**src/rtl/pc_gen_if.sv**
```systemverilog
// Fetch-request bus between the program counter and the instruction memory.
// The master side (pc_gen) issues pc_o; the slave side accepts with fetch_ready_i.
interface pc_gen_if #(
  parameter int ADDR_W = 32
);
  logic              fetch_valid_o;
  logic              fetch_ready_i;
  logic [ADDR_W-1:0] pc_o;
  logic              redirect_o;

  modport master (
    output fetch_valid_o,
    output pc_o,
    output redirect_o,
    input  fetch_ready_i
  );

  modport slave (
    input  fetch_valid_o,
    input  pc_o,
    input  redirect_o,
    output fetch_ready_i
  );
endinterface

```
**src/rtl/pc_gen.sv**
```systemverilog
// Program counter at the head of fetch: valid/ready fetch requests, trap/jump
// redirects with a pending buffer for stalls, and a debug halt/resume FSM.
module pc_gen #(
  parameter int                ADDR_W   = 32,
  parameter logic [ADDR_W-1:0] RESET_PC = '0,
  parameter bit                C_EXT    = 1'b1,
  parameter int                HOLD_W   = 3
) (
  input  logic              clk,
  input  logic              rst_n,
  input  logic              jtag_reset_i,
  input  logic              halt_req_i,
  output logic              halted_o,
  input  logic              trap_flag_i,
  input  logic [ADDR_W-1:0] trap_addr_i,
  input  logic              jump_flag_i,
  input  logic [ADDR_W-1:0] jump_addr_i,
  input  logic [HOLD_W-1:0] hold_flag_i,
  input  logic              comp_i,
  pc_gen_if.master          fetch_bus
);

  typedef enum logic [1:0] {
    BOOT = 2'd0,
    RUN  = 2'd1,
    HALT = 2'd2
  } state_t;

  state_t            state_reg, state_next;
  logic [ADDR_W-1:0] pc_reg, pc_next;
  logic [ADDR_W-1:0] pend_addr_reg, pend_addr_next;
  logic              pend_valid_reg, pend_valid_next;
  logic              pend_trap_reg, pend_trap_next;
  logic              redirect_reg, redirect_next;

  logic              fetch_valid;
  logic              accept;
  logic [ADDR_W-1:0] trap_tgt;
  logic [ADDR_W-1:0] jump_tgt;
  logic [ADDR_W-1:0] step;

  // Targets are forced onto an instruction boundary before they reach pc.
  function automatic logic [ADDR_W-1:0] align(input logic [ADDR_W-1:0] addr);
    logic [ADDR_W-1:0] res;
    res = addr;
    res[0] = 1'b0;
    if (!C_EXT) res[1] = 1'b0;
    return res;
  endfunction

  assign fetch_valid = (state_reg == RUN);
  assign accept      = fetch_valid && fetch_bus.fetch_ready_i;
  assign trap_tgt    = align(trap_addr_i);
  assign jump_tgt    = align(jump_addr_i);
  assign step        = (C_EXT && comp_i) ? ADDR_W'(2) : ADDR_W'(4);

  always_comb begin
    state_next      = state_reg;
    pc_next         = pc_reg;
    pend_addr_next  = pend_addr_reg;
    pend_valid_next = pend_valid_reg;
    pend_trap_next  = pend_trap_reg;
    redirect_next   = 1'b0;

    case (state_reg)
      BOOT: begin
        state_next = RUN;
      end

      RUN: begin
        if (accept) begin
          if (trap_flag_i) begin
            pc_next       = trap_tgt;
            redirect_next = 1'b1;
          end else if (jump_flag_i) begin
            pc_next       = jump_tgt;
            redirect_next = 1'b1;
          end else if (pend_valid_reg) begin
            pc_next       = pend_addr_reg;
            redirect_next = 1'b1;
          end else if (hold_flag_i == '0) begin
            pc_next = pc_reg + step;
          end
          // Any redirect taken here supersedes whatever was buffered.
          pend_valid_next = 1'b0;
          pend_trap_next  = 1'b0;
          if (halt_req_i) state_next = HALT;
        end else begin
          // Stalled: remember the newest redirect, but a jump may not displace a trap.
          if (trap_flag_i) begin
            pend_addr_next  = trap_tgt;
            pend_valid_next = 1'b1;
            pend_trap_next  = 1'b1;
          end else if (jump_flag_i && !(pend_valid_reg && pend_trap_reg)) begin
            pend_addr_next  = jump_tgt;
            pend_valid_next = 1'b1;
            pend_trap_next  = 1'b0;
          end
        end
      end

      HALT: begin
        if (trap_flag_i) begin
          pend_addr_next  = trap_tgt;
          pend_valid_next = 1'b1;
          pend_trap_next  = 1'b1;
        end
        if (!halt_req_i) begin
          state_next = RUN;
          if (trap_flag_i) begin
            pc_next       = trap_tgt;
            redirect_next = 1'b1;
          end else if (pend_valid_reg) begin
            pc_next       = pend_addr_reg;
            redirect_next = 1'b1;
          end
          pend_valid_next = 1'b0;
          pend_trap_next  = 1'b0;
        end
      end

      default: begin
        state_next = BOOT;
      end
    endcase
  end

  always_ff @(posedge clk) begin
    if (!rst_n || jtag_reset_i) begin
      state_reg      <= BOOT;
      pc_reg         <= RESET_PC;
      pend_addr_reg  <= '0;
      pend_valid_reg <= 1'b0;
      pend_trap_reg  <= 1'b0;
      redirect_reg   <= 1'b0;
    end else begin
      state_reg      <= state_next;
      pc_reg         <= pc_next;
      pend_addr_reg  <= pend_addr_next;
      pend_valid_reg <= pend_valid_next;
      pend_trap_reg  <= pend_trap_next;
      redirect_reg   <= redirect_next;
    end
  end

  assign fetch_bus.fetch_valid_o = fetch_valid;
  assign fetch_bus.pc_o          = pc_reg;
  assign fetch_bus.redirect_o    = redirect_reg;
  assign halted_o                = (state_reg == HALT);

endmodule

```
**src/flat_wrapper.sv**
```systemverilog
// flat-port wrapper written by rule: the top's interface ports become plain ports
module pc_gen_flat 
#(
  parameter int                ADDR_W   = 32,
  parameter logic [ADDR_W-1:0] RESET_PC = '0,
  parameter bit                C_EXT    = 1'b1,
  parameter int                HOLD_W   = 3
)
  (clk, rst_n, jtag_reset_i, halt_req_i, halted_o, trap_flag_i, trap_addr_i, jump_flag_i, jump_addr_i, hold_flag_i, comp_i, fetch_bus_fetch_valid_o, fetch_bus_pc_o, fetch_bus_redirect_o, fetch_bus_fetch_ready_i);
  pc_gen_if #(.ADDR_W(ADDR_W)) fetch_bus_i ();
  input  logic clk;
  input  logic rst_n;
  input  logic jtag_reset_i;
  input  logic halt_req_i;
  output logic halted_o;
  input  logic trap_flag_i;
  input  logic [ADDR_W-1:0] trap_addr_i;
  input  logic jump_flag_i;
  input  logic [ADDR_W-1:0] jump_addr_i;
  input  logic [HOLD_W-1:0] hold_flag_i;
  input  logic comp_i;
  output wire logic [$bits(fetch_bus_i.fetch_valid_o)-1:0] fetch_bus_fetch_valid_o;
  output wire logic [$bits(fetch_bus_i.pc_o)-1:0] fetch_bus_pc_o;
  output wire logic [$bits(fetch_bus_i.redirect_o)-1:0] fetch_bus_redirect_o;
  input wire logic [$bits(fetch_bus_i.fetch_ready_i)-1:0] fetch_bus_fetch_ready_i;
  assign fetch_bus_fetch_valid_o = fetch_bus_i.fetch_valid_o;
  assign fetch_bus_pc_o = fetch_bus_i.pc_o;
  assign fetch_bus_redirect_o = fetch_bus_i.redirect_o;
  assign fetch_bus_i.fetch_ready_i = fetch_bus_fetch_ready_i;
  pc_gen #(.ADDR_W(ADDR_W), .RESET_PC(RESET_PC), .C_EXT(C_EXT), .HOLD_W(HOLD_W)) u_core (.clk(clk), .rst_n(rst_n), .jtag_reset_i(jtag_reset_i), .halt_req_i(halt_req_i), .halted_o(halted_o), .trap_flag_i(trap_flag_i), .trap_addr_i(trap_addr_i), .jump_flag_i(jump_flag_i), .jump_addr_i(jump_addr_i), .hold_flag_i(hold_flag_i), .comp_i(comp_i), .fetch_bus(fetch_bus_i));
endmodule
```
**config.mk**
```make
export PLATFORM = asap7
export DESIGN_NAME = pc_gen_flat
export DESIGN_NICKNAME = d
export VERILOG_FILES = /design/src/rtl/pc_gen_if.sv /design/src/rtl/pc_gen.sv /design/src/flat_wrapper.sv
export SDC_FILE = /design/constraint.sdc
export NUM_CORES = 1
export LEC_CHECK = 0
export BUFFER_PORTS_ARGS = -buffer_cell BUFx2_ASAP7_75t_R
export CAP_MARGIN = 20
export CELL_PAD_IN_SITES_DETAIL_PLACEMENT = 0
export CELL_PAD_IN_SITES_GLOBAL_PLACEMENT = 1
export CORE_MARGIN = 1.2
export CORE_UTILIZATION = 40
export CORNER = BC
export DETAILED_ROUTE_END_ITERATION = 16
export GPL_TIMING_DRIVEN = 1
export PLACE_DENSITY = 0.86
export SYNTH_ARGS = -nofsm -noshare
export SYNTH_HDL_FRONTEND = slang
export SYNTH_SLANG_ARGS = --single-unit
```
**constraint.sdc**
```tcl
# times in ps, capacitances in fF
create_clock -name clk -period 440 [get_ports clk]
set_input_delay 88 -clock clk [delete_from_list [all_inputs] [get_ports clk]]
set_output_delay 88 -clock clk [all_outputs]
set_load 0.5 [all_outputs]
```
==> results_dict.tcl, run 1 <==
set metrics [dict create \
    drt-pass1-iter-count 4 \
    powerDensity_nw_per_um2 6350 \
    yosys-top-cells-area "DFFHQNx1, OA211x2, AO21x1, OA21x2, NAND2x1" \
    grt_pass1_vias 6155 \
    avgSynthCellArea_um2 0.116 \
    maxSlewHeadroom 0.474 \
    seqPwrFrac 0.457 \
    numCtsBuffers 9 \
    yosysTopAreaCellShare 0.258 \
    numPortBuffers 106 \
    startpoint_type "flip-flop" \
    hold_viol_final 0 \
    fin_setup_tns_ps 0 \
    grtUsageTotal 0.0969 \
    yosys_warnings 1 \
    min_path_type "flip-flop to flip-flop" \
    grt_max_degree 59 \
    internal_power_w 0.000382 \
    final_area_um2 84.0 \
    rsz0062_at_grt "no" \
    arrival_ps 250 \
    cts_setup_buffers 0 \
    status "finished clean" \
    setup_viol 0 \
    slew_viol_final 0 \
    cts.repair.resized 0 \
    clk_latency_ps 49 \
    slowest_stage "DFFHQNx1" \
    grt_pass1_wl_mm 3.25 \
    cts.clk_slew.worst_paths_ps 17 \
    fin_crit_sh 0.769 \
    crit_path_max_fanout 25 \
    synth_area_um2 75.6 \
    grt_overflow 0 \
    ys_seq_area_frac 0.258 \
    synth_common_cells "AO21x1, DFFHQNx1, INVx1" \
    synth_flop_cell "DFFHQNx1" \
    start_util 0.410 \
    routed_wl_mm 2.13 \
    critPathMaxStageDelay_ps 60 \
    swShare 0.283 \
    finalCriticalPeriod_ps 338 \
    power.switching_w 0.000151 \
    syn_nets 729 \
    critPathKind "flip-flop to output pin" \
    antenna_cells 0 \
    synth_top_cell_by_area "DFFHQNx1" \
    io_pins 110 \
    htreeDepth 3 \
    area_delta_synth_final_pct 11.0 \
    place.gp.congestion 0.549 \
    crit_chain "INVx2 -> NAND2x1 -> BUFx3 -> INVx2 -> BUFx2" \
    critPathRequiredTime_ps 352 \
    fin_skew_ps 3.98 \
    crit_top_cell "INVx2" \
    cts_buffer_depth 2 \
    drive_gt1_frac 0.414 \
    root_buffer "BUFx4" \
    endpoint_kind "output pin" \
    nets 796 \
    drt_iter0_drc 198 \
    syn_inst 654 \
    die_h_um 16.2 \
    cts_hold_buffers 0 \
    max_cap_viol_count 0 \
    dp_hpwl_mm 1.49 \
    viasPerCell 8.13 \
    die_x_um 16.2 \
    drc 0 \
    synth.distinct_cells 44 \
    p_leak_nw 52.7 \
    r2r_start "u_core.state_reg[1]$_SDFFE_PP0P_" \
    ys_ff_latch 67 \
    core.rowCount 50 \
    worst_pin_slew_ps 168 \
    synthArstFlopShare 0 \
    cts_tree "done" \
    die_area_um2 261 \
    core_um2 184 \
    dpl-instance-area_um2 82.3 \
    p_clk_frac 0.325 \
    irDropWorstVdd_v 0.00157 \
    vias 6703 \
    comb_power_share 0.218 \
    synth.most_common_cell "AO21x1" \
    drt.antenna.violating_nets 0 \
    max_freq_ghz 2.96 \
    critPathLaunch "u_core.state_reg[1]$_SDFFE_PP0P_" \
    cts_sinks 67 \
    min_from "u_core.fetch_bus.pc_o[30]$_SDFFE_PP0P_" \
    wire_per_inst_um 2.58 \
]
==> stage by stage <==
step           hold WS, ps  power [W]   util  instances  setup WS [ps]
3_5_place_dp          46.4   0.000367  0.446        810            107
5_1_grt               47.3   0.000546  0.455        824           92.9
4_1_cts               46.8   0.000533  0.455        824            105
3_3_place_gp          46.0   0.000366  0.446        810            110
2_1_floorplan         41.0   0.000339      -        654            180
6_report              47.4   0.000534  0.455        824            102
==> logic make-up (layout without fill, tap and decap cells) <==
group,count (synthesis),count (layout),synth area share
and+or+nand+nor,216,216,0.266
other,1,1,0.000578
buffers and inverters,122,192,0.0999
AOI/OAI and AO/OA,239,239,0.356
DFF,67,67,0.258
xor gates and xnor gates,9,9,0.0193
==> path summary, 6_finish.rpt <==
kind              cells past startpoint  slack (ps)                                     end
setup / recovery                      5         102                                halted_o
hold / removal                        1          47  u_core.fetch_bus.pc_o[30]$_SDFFE_PP0P_
setup reg to reg                      8         107   u_core.pend_addr_reg[30]$_SDFFE_PP0P_
hold reg to reg                       1          47  u_core.fetch_bus.pc_o[30]$_SDFFE_PP0P_
==> layer usage <==
layer  up-vias  routed length (um)  track usage  part of all wire
M5           0                  90       0.0286             0.042
M4          85                 232       0.0290              0.11
M2        3589                 781        0.218              0.37
M3         533                1020        0.195              0.48
M7           -                   0            0                 0
M1        2496                   -            -                 -
M6           0                   0            0                 0
==> critical path: cells and delay by family (launching register included) <==
kind / cells / cell delay, ps
flops: 1 / 60
buf+inv: 4 / 117
simple gates: 1 / 17
==> cell type report <==
type                       instances  area [um^2]
fill                             950          100
timing repair buffer             113         8.40
tie                                1       0.0437
clock inverter                     1       0.0729
multi-input combinational        464         48.5
clock buffer                      13         1.57
inverter                          65         2.93
tap                              100         2.92
sequential                        67         19.5
==> cells in the final DEF, fill, tap and decap left out, types with 8 or more instances in the layout <==
| cell type | Yosys | layout |
|---|---|---|
| BUFx4 | 0 | 9 |
| OA21x2 | 45 | 45 |
| OR3x1 | 33 | 33 |
| OA211x2 | 56 | 56 |
| AND4x1 | 18 | 18 |
| DFFHQNx1 | 67 | 67 |
| AO221x1 | 15 | 15 |
| AND2x2 | 40 | 40 |
| AND3x1 | 15 | 15 |
| NAND2x1 | 46 | 46 |
| AO21x1 | 71 | 71 |
| OAI21x1 | 13 | 13 |
| OR4x1 | 19 | 19 |
| OR2x2 | 9 | 9 |
| NOR2x1 | 20 | 20 |
| BUFx2 | 41 | 107 |
| AO32x1 | 8 | 8 |
| INVx1 | 60 | 60 |
==> power groups by stage <==
stage               Clock, W  Combinational, W  Sequential (W)
detailed placement         0          0.000115        0.000252
floorplan                  0         0.0000897        0.000250
finish              0.000174          0.000116        0.000244
CTS                 0.000174          0.000115        0.000244
global route        0.000182          0.000121        0.000244
global placement           0          0.000114        0.000252
Note: power is estimated with default switching activity, not from simulation.
==> run 2, diff against run 1 <==
ABC_AREA = 1   (was unset)
PLACE_DENSITY = 0.85   (was 0.86)
clock period = 320 ps   (was 440 ps; I/O delays follow)
==> run 2 against run 1 <==
Against the previous run: area after synthesis up 10%; cell count up 14%; routed wire length down 9.1%; die area up 8.5%; power up 55%; via count down 2.4%; critical path depth up 2; critical path type is now flip-flop to flip-flop; largest cell class unchanged.
==> results_dict.tcl, run 2 <==
set metrics [dict create \
    status "finished clean" \
    synth_common_cells "INVx1, AOI21x1, AO21x1, NAND2x1, NOR2x1" \
    grt_pass1_vias 6194 \
    max_cap_viol_count 0 \
    rsz0062_at_grt "no" \
    critPathKind "flip-flop to flip-flop" \
    drt.antenna.violating_nets 0 \
    endpoint_kind "flip-flop" \
    cts.clk_slew.worst_paths_ps 19 \
    fillers 1131 \
    synth.most_common_cell "INVx1" \
    setup_viol 0 \
    cts_hold_buffers 0 \
    drive_gt1_frac 0.303 \
    grtUsageTotal 0.0835 \
    yosysTopAreaCellShare 0.235 \
    layout_commonest_cell "BUFx2" \
    cts_tree "done" \
    wire_per_inst_um 2.05 \
    ys_ff_latch 67 \
    critical-path-top-delay-family "simple AND/OR/NAND/NOR gates" \
    finalCriticalPeriod_ps 252 \
    die_x_um 16.8 \
    fin_setup_tns_ps 0 \
    irDropWorstVdd_v 0.00241 \
    core_um2 202 \
    dp_hpwl_mm 1.48 \
    drt-pass1-iter-count 3 \
    place.gp.congestion 0.565 \
    yosys_warnings 1 \
    die_area_um2 283 \
    hold_viol_final 0 \
    area_delta_synth_final_pct 12.1 \
    crit_buf_inv 2 \
    finalPower_w 0.000828 \
    avgSynthCellArea_um2 0.111 \
    cts_setup_buffers 0 \
    cts_sinks 67 \
    grt_max_degree 57 \
    powerDensity_nw_per_um2 8880 \
    drt_iter0_drc 101 \
    slew_viol_final 0 \
    maxSlewHeadroom 0.480 \
    syn_nets 823 \
    numPortBuffers 106 \
    wl_m3_um 845 \
    fin_skew_ps 3.41 \
    crit_path_max_fanout 26 \
    synthArstFlopShare 0 \
    max_freq_ghz 3.97 \
    start_util 0.413 \
    die_h_um 16.8 \
    final_util 0.462 \
    drc 0 \
    htreeDepth 3 \
    vias 6539 \
    route.m4.wl_um 150 \
    wl_m2_um 846 \
    cts_buffer_depth 2 \
    ys_seq_area_frac 0.235 \
    final_area_um2 93.3 \
    syn_inst 748 \
    nets 908 \
    critPathMaxStageDelay_ps 55 \
    worst_pin_slew_ps 167 \
    cts.repair.resized 0 \
    min_path_type "primary input to flip-flop" \
    routed_wl_mm 1.93 \
    synth_top_cell_by_area "DFFHQNx1" \
    fin_crit_sh 0.788 \
    holdWs_ps 29.8 \
    synth_flop_cell "DFFHQNx1" \
    root_buffer "BUFx4" \
    grt_overflow 0 \
    numCtsBuffers 9 \
    core.rowCount 52 \
    synth_area_um2 83.2 \
    critPathRequiredTime_ps 365 \
    layout_common_cells "BUFx2, INVx1, AOI21x1" \
    startpoint_type "flip-flop" \
    p_leak_nw 55.3 \
    antenna_cells 0 \
    io_pins 110 \
    synth.distinct_cells 34 \
    slowest_stage "DFFHQNx1" \
    dpl-instance-area_um2 90.9 \
    clk_latency_ps 48 \
    grt_pass1_wl_mm 3.03 \
    crit_chain "NAND2x2 -> NOR2x2 -> NOR3x2 -> OAI21x1 -> BUFx6f -> INVx6 -> AOI21x1" \
    arrival_ps 297 \
    yosys-top-cells-area "DFFHQNx1, AOI21x1, AO21x1, NAND2x1, NOR2x1" \
    viasPerCell 6.94 \
]
-- run 2: changes by cell type in the layout (fill, tap and decap cells not counted), moves of 21 or more --
cell and change:
AND2x2 -21, AND3x1 +24, AOI21x1 +78, INVx1 +30
NAND2x1 +32, NOR2x1 +52, OA211x2 -54, OAI21x1 +22
OR3x1 -32
-- run 2: layout make-up --
class / count / area [um^2] / area share
sequential: 67 / 19.6 / 0.210
clock inverter: 1 / 0.0729 / 0.000782
multi-input combinational: 535 / 54.6 / 0.586
clock buffer: 15 / 2.25 / 0.0241
timing repair buffer: 122 / 9.24 / 0.0991
inverter: 97 / 4.45 / 0.0477
tie: 1 / 0.0437 / 0.000469
tap: 104 / 3.03 / 0.0325
-- run 2: final timing paths --
path / start / to / slack [ps] / cells after the start
setup / recovery: u_core.state_reg[0]$_SDFFE_PP0P_ / u_core.pend_addr_reg[20]$_SDFFE_PP0P_ / 68 / 7
hold / removal: trap_addr_i[6] / u_core.pend_addr_reg[6]$_SDFFE_PP0P_ / 30 / 3
setup reg to reg: u_core.state_reg[0]$_SDFFE_PP0P_ / u_core.pend_addr_reg[20]$_SDFFE_PP0P_ / 68 / 7
hold reg to reg: u_core.pend_addr_reg[14]$_SDFFE_PP0P_ / u_core.pend_addr_reg[14]$_SDFFE_PP0P_ / 46 / 2
-- run 2: kinds of logic (layout without fill, tap and decap cells) --
kind of cell | count (synthesis) | count (layout) | share of synthesized area
xor gates and xnor gates | 6 | 6 | 0.0116
and+or+nand+nor | 238 | 238 | 0.260
other | 1 | 1 | 0.000526
DFF | 67 | 67 | 0.235
buffers and inverters | 145 | 235 | 0.108
AOI/OAI and AO/OA | 291 | 291 | 0.385
-- run 2: per-stage QoR --
stage          setup WS, ps  cells
6_report               67.8    942
3_5_place_dp           51.5    926
4_1_cts                70.6    942
3_3_place_gp           56.9    926
2_1_floorplan          99.9    748
5_1_grt                55.7    942
-- run 2: worst register-to-register path: stages (launching register included) --
cell      delay (ps)
DFFHQNx1          55
NAND2x2           38
NOR2x2            19
NOR3x2            13
OAI21x1           35
BUFx6f            35
INVx6             31
AOI21x1           24
-- run 2: per-layer routing --
layer | track usage | up-vias | part of all wire
M2 | 0.206 | 3477 | 0.44
M3 | 0.149 | 348 | 0.44
M4 | 0.0229 | 72 | 0.078
M7 | 0 | - | 0
M5 | 0.0315 | 0 | 0.046
M1 | - | 2642 | -
M6 | 0 | 0 | 0
-- run 2: power by group --
part           internal [W]  leakage [nW]  switching [W]
Combinational     0.0000811          42.3       0.000101
Clock              0.000184          2.01       0.000124
Sequential         0.000328          11.1      0.0000100
==> run 3, diff against run 2 <==
PLACE_DENSITY = 0.88   (was 0.85)
clock period = 200 ps   (was 320 ps; I/O delays follow)
==> run 3 against run 2 <==
Against the previous run: setup slack lost 66 ps; first-iteration DRC count shrank 30%; clock-buffer cell count shrank 3; combinational power grew 73%; clock skew grew 0.28 ps; utilization grew 2.2 points; sequential cell count is the same; clock power grew 45%; cell count grew 4.1%; global-route usage grew 0.074 points; non-clock buffer count grew 38; critical path type is now flip-flop to output pin.
==> results_dict.tcl, run 3 (synthesis results as in run 2) <==
set metrics [dict create \
    status "finished clean" \
    cts_sinks 67 \
    max_freq_ghz 5.05 \
    min_from "trap_addr_i[11]" \
    htreeDepth 3 \
    worst_pin_slew_ps 126 \
    startpoint_type "flip-flop" \
    die_x_um 16.8 \
    crit_buf_inv 3 \
    slew_viol_final 0 \
    crit_top_cell "BUFx3" \
    cts_hold_buffers 0 \
    critical-path-top-delay-family "flip-flops" \
    endpoint_kind "output pin" \
    nets 947 \
    fin_cells 981 \
    max_cap_viol_count 0 \
    drt-pass1-iter-count 3 \
    routed_wl_mm 1.97 \
    min_path_type "primary input to flip-flop" \
    multi_input_area_um2 54.7 \
    grt_pass1_wl_mm 3.07 \
    drive_gt1_frac 0.339 \
    critPathMaxStageDelay_ps 54 \
    crit_path_max_fanout 5 \
    r2r-end "u_core.pend_addr_reg[7]$_SDFFE_PP0P_" \
    core_um2 202 \
    io_pins 110 \
    drc 0 \
    fin_crit_sh 0.990 \
    drt_iter0_drc 71 \
    cts_tree "done" \
    drt.antenna.violating_nets 0 \
    die_h_um 16.8 \
    root_buffer "BUFx4" \
    start_util 0.413 \
    dp_hpwl_mm 1.53 \
    wire_per_inst_um 2.01 \
    grt_overflow 0 \
    layout_common_cells "BUFx2, INVx1, AOI21x1" \
    clk_latency_ps 49 \
    viasPerCell 6.90 \
    critPathKind "flip-flop to output pin" \
    seqCellArea_um2 19.6 \
    finalCriticalPeriod_ps 198 \
    fillers 1149 \
    numPortBuffers 106 \
    area_delta_synth_final_pct 17.4 \
    crit_chain "INVx4 -> NOR2x2 -> BUFx3 -> BUFx3" \
    arrival_ps 158 \
    placed_cells 959 \
    irDropWorstVdd_v 0.00530 \
    grt_max_degree 57 \
    rsz0062_at_grt "yes" \
    numCtsBuffers 9 \
    maxSlewHeadroom 0.607 \
    antenna_cells 0 \
    finalPower_w 0.00130 \
    die_area_um2 283 \
    cts_buffer_depth 2 \
    layout_commonest_cell "BUFx2" \
    r2r_start "u_core.state_reg[1]$_SDFFE_PP0P_" \
    final_util 0.484 \
    vias 6765 \
    min_path_cells 3 \
    cts.clk_slew.worst_paths_ps 19 \
    hold_viol_final 0 \
    powerDensity_nw_per_um2 13300 \
    critPathRequiredTime_ps 160 \
    core.rowCount 52 \
    rrSetupSlack_ps 2 \
    setup_viol 0 \
    grt_pass1_vias 6276 \
    fin_skew_ps 3.69 \
    slowest_stage "DFFHQNx2" \
    place.gp.congestion 0.574 \
    hold_end "u_core.pend_addr_reg[11]$_SDFFE_PP0P_" \
    p_leak_nw 61.3 \
    grtUsageTotal 0.0842 \
    rr_worst_depth 9 \
]
[run 3: worst min-delay path, stage by stage]
cell and delay (ps):
BUFx2 12, AOI21x1 8, AOI21x1 7
[run 3: power by group]
group          total [W]  switching [W]  internal, W
logic           0.000314       0.000168     0.000145
registers       0.000538      0.0000146     0.000524
clock network   0.000447       0.000215     0.000231
[run 3: layer usage]
| layer | global-route usage | part of all wire | wire length, um | vias up |
|---|---|---|---|---|
| M7 | 0 | 0 | 0 | - |
| M1 | - | - | - | 2720 |
| M6 | 0 | 0 | 0 | 0 |
| M5 | 0.0220 | 0.035 | 68 | 0 |
| M4 | 0.0294 | 0.11 | 212 | 67 |
| M3 | 0.156 | 0.45 | 876 | 386 |
| M2 | 0.204 | 0.41 | 810 | 3592 |
[run 3: area by class of cell]
| cell class | count | share of cell area |
|---|---|---|
| clock inverter | 4 | 0.00343 |
| sequential | 67 | 0.201 |
| tie | 1 | 0.000448 |
| inverter | 97 | 0.0460 |
| multi-input combinational | 535 | 0.560 |
| timing repair buffer | 160 | 0.140 |
| tap | 104 | 0.0311 |
| clock buffer | 12 | 0.0175 |
| timing repair inverter | 1 | 0.000896 |
[run 3: what timing repair did]
item	4_1_cts	5_1_grt
setup buffers	3	0
gates cloned	0	3
resized for setup	1	12
pin swaps	0	7
endpoints found under the setup margin	10	35
[run 3: how the worst max path moves through the flow]
stage,start,endpoint,slack [ps],cells past startpoint
2_1_floorplan,u_core.state_reg[1]$_SDFFE_PP0P_,u_core.pend_addr_reg[10]$_SDFFE_PP0P_,-3,9
3_3_place_gp,u_core.state_reg[0]$_SDFFE_PP0P_,u_core.fetch_bus.pc_o[13]$_SDFFE_PP0P_,-0.5,9
3_5_place_dp,u_core.state_reg[0]$_SDFFE_PP0P_,u_core.fetch_bus.pc_o[13]$_SDFFE_PP0P_,-2,9
4_1_cts,u_core.state_reg[1]$_SDFFE_PP0P_,fetch_bus_fetch_valid_o,-0.8,4
5_1_grt,u_core.state_reg[1]$_SDFFE_PP0P_,u_core.pend_addr_reg[13]$_SDFFE_PP0P_,-4,9
6_report,u_core.state_reg[1]$_SDFFE_PP0P_,fetch_bus_fetch_valid_o,2,4
[run 3: metrics by stage]
step	setup TNS [ps]	hold slack, ps	setup slack [ps]	area, um^2
final	0	6.07	1.98	97.7
after global routing	-35.5	3.27	-4.28	97.7
after CTS	-0.774	4.59	-0.774	97.0
after detailed placement	-1.57	45.1	-1.57	94.7
after global placement	-0.494	45.1	-0.494	94.7
after floorplan	-70.5	44.0	-2.82	83.2
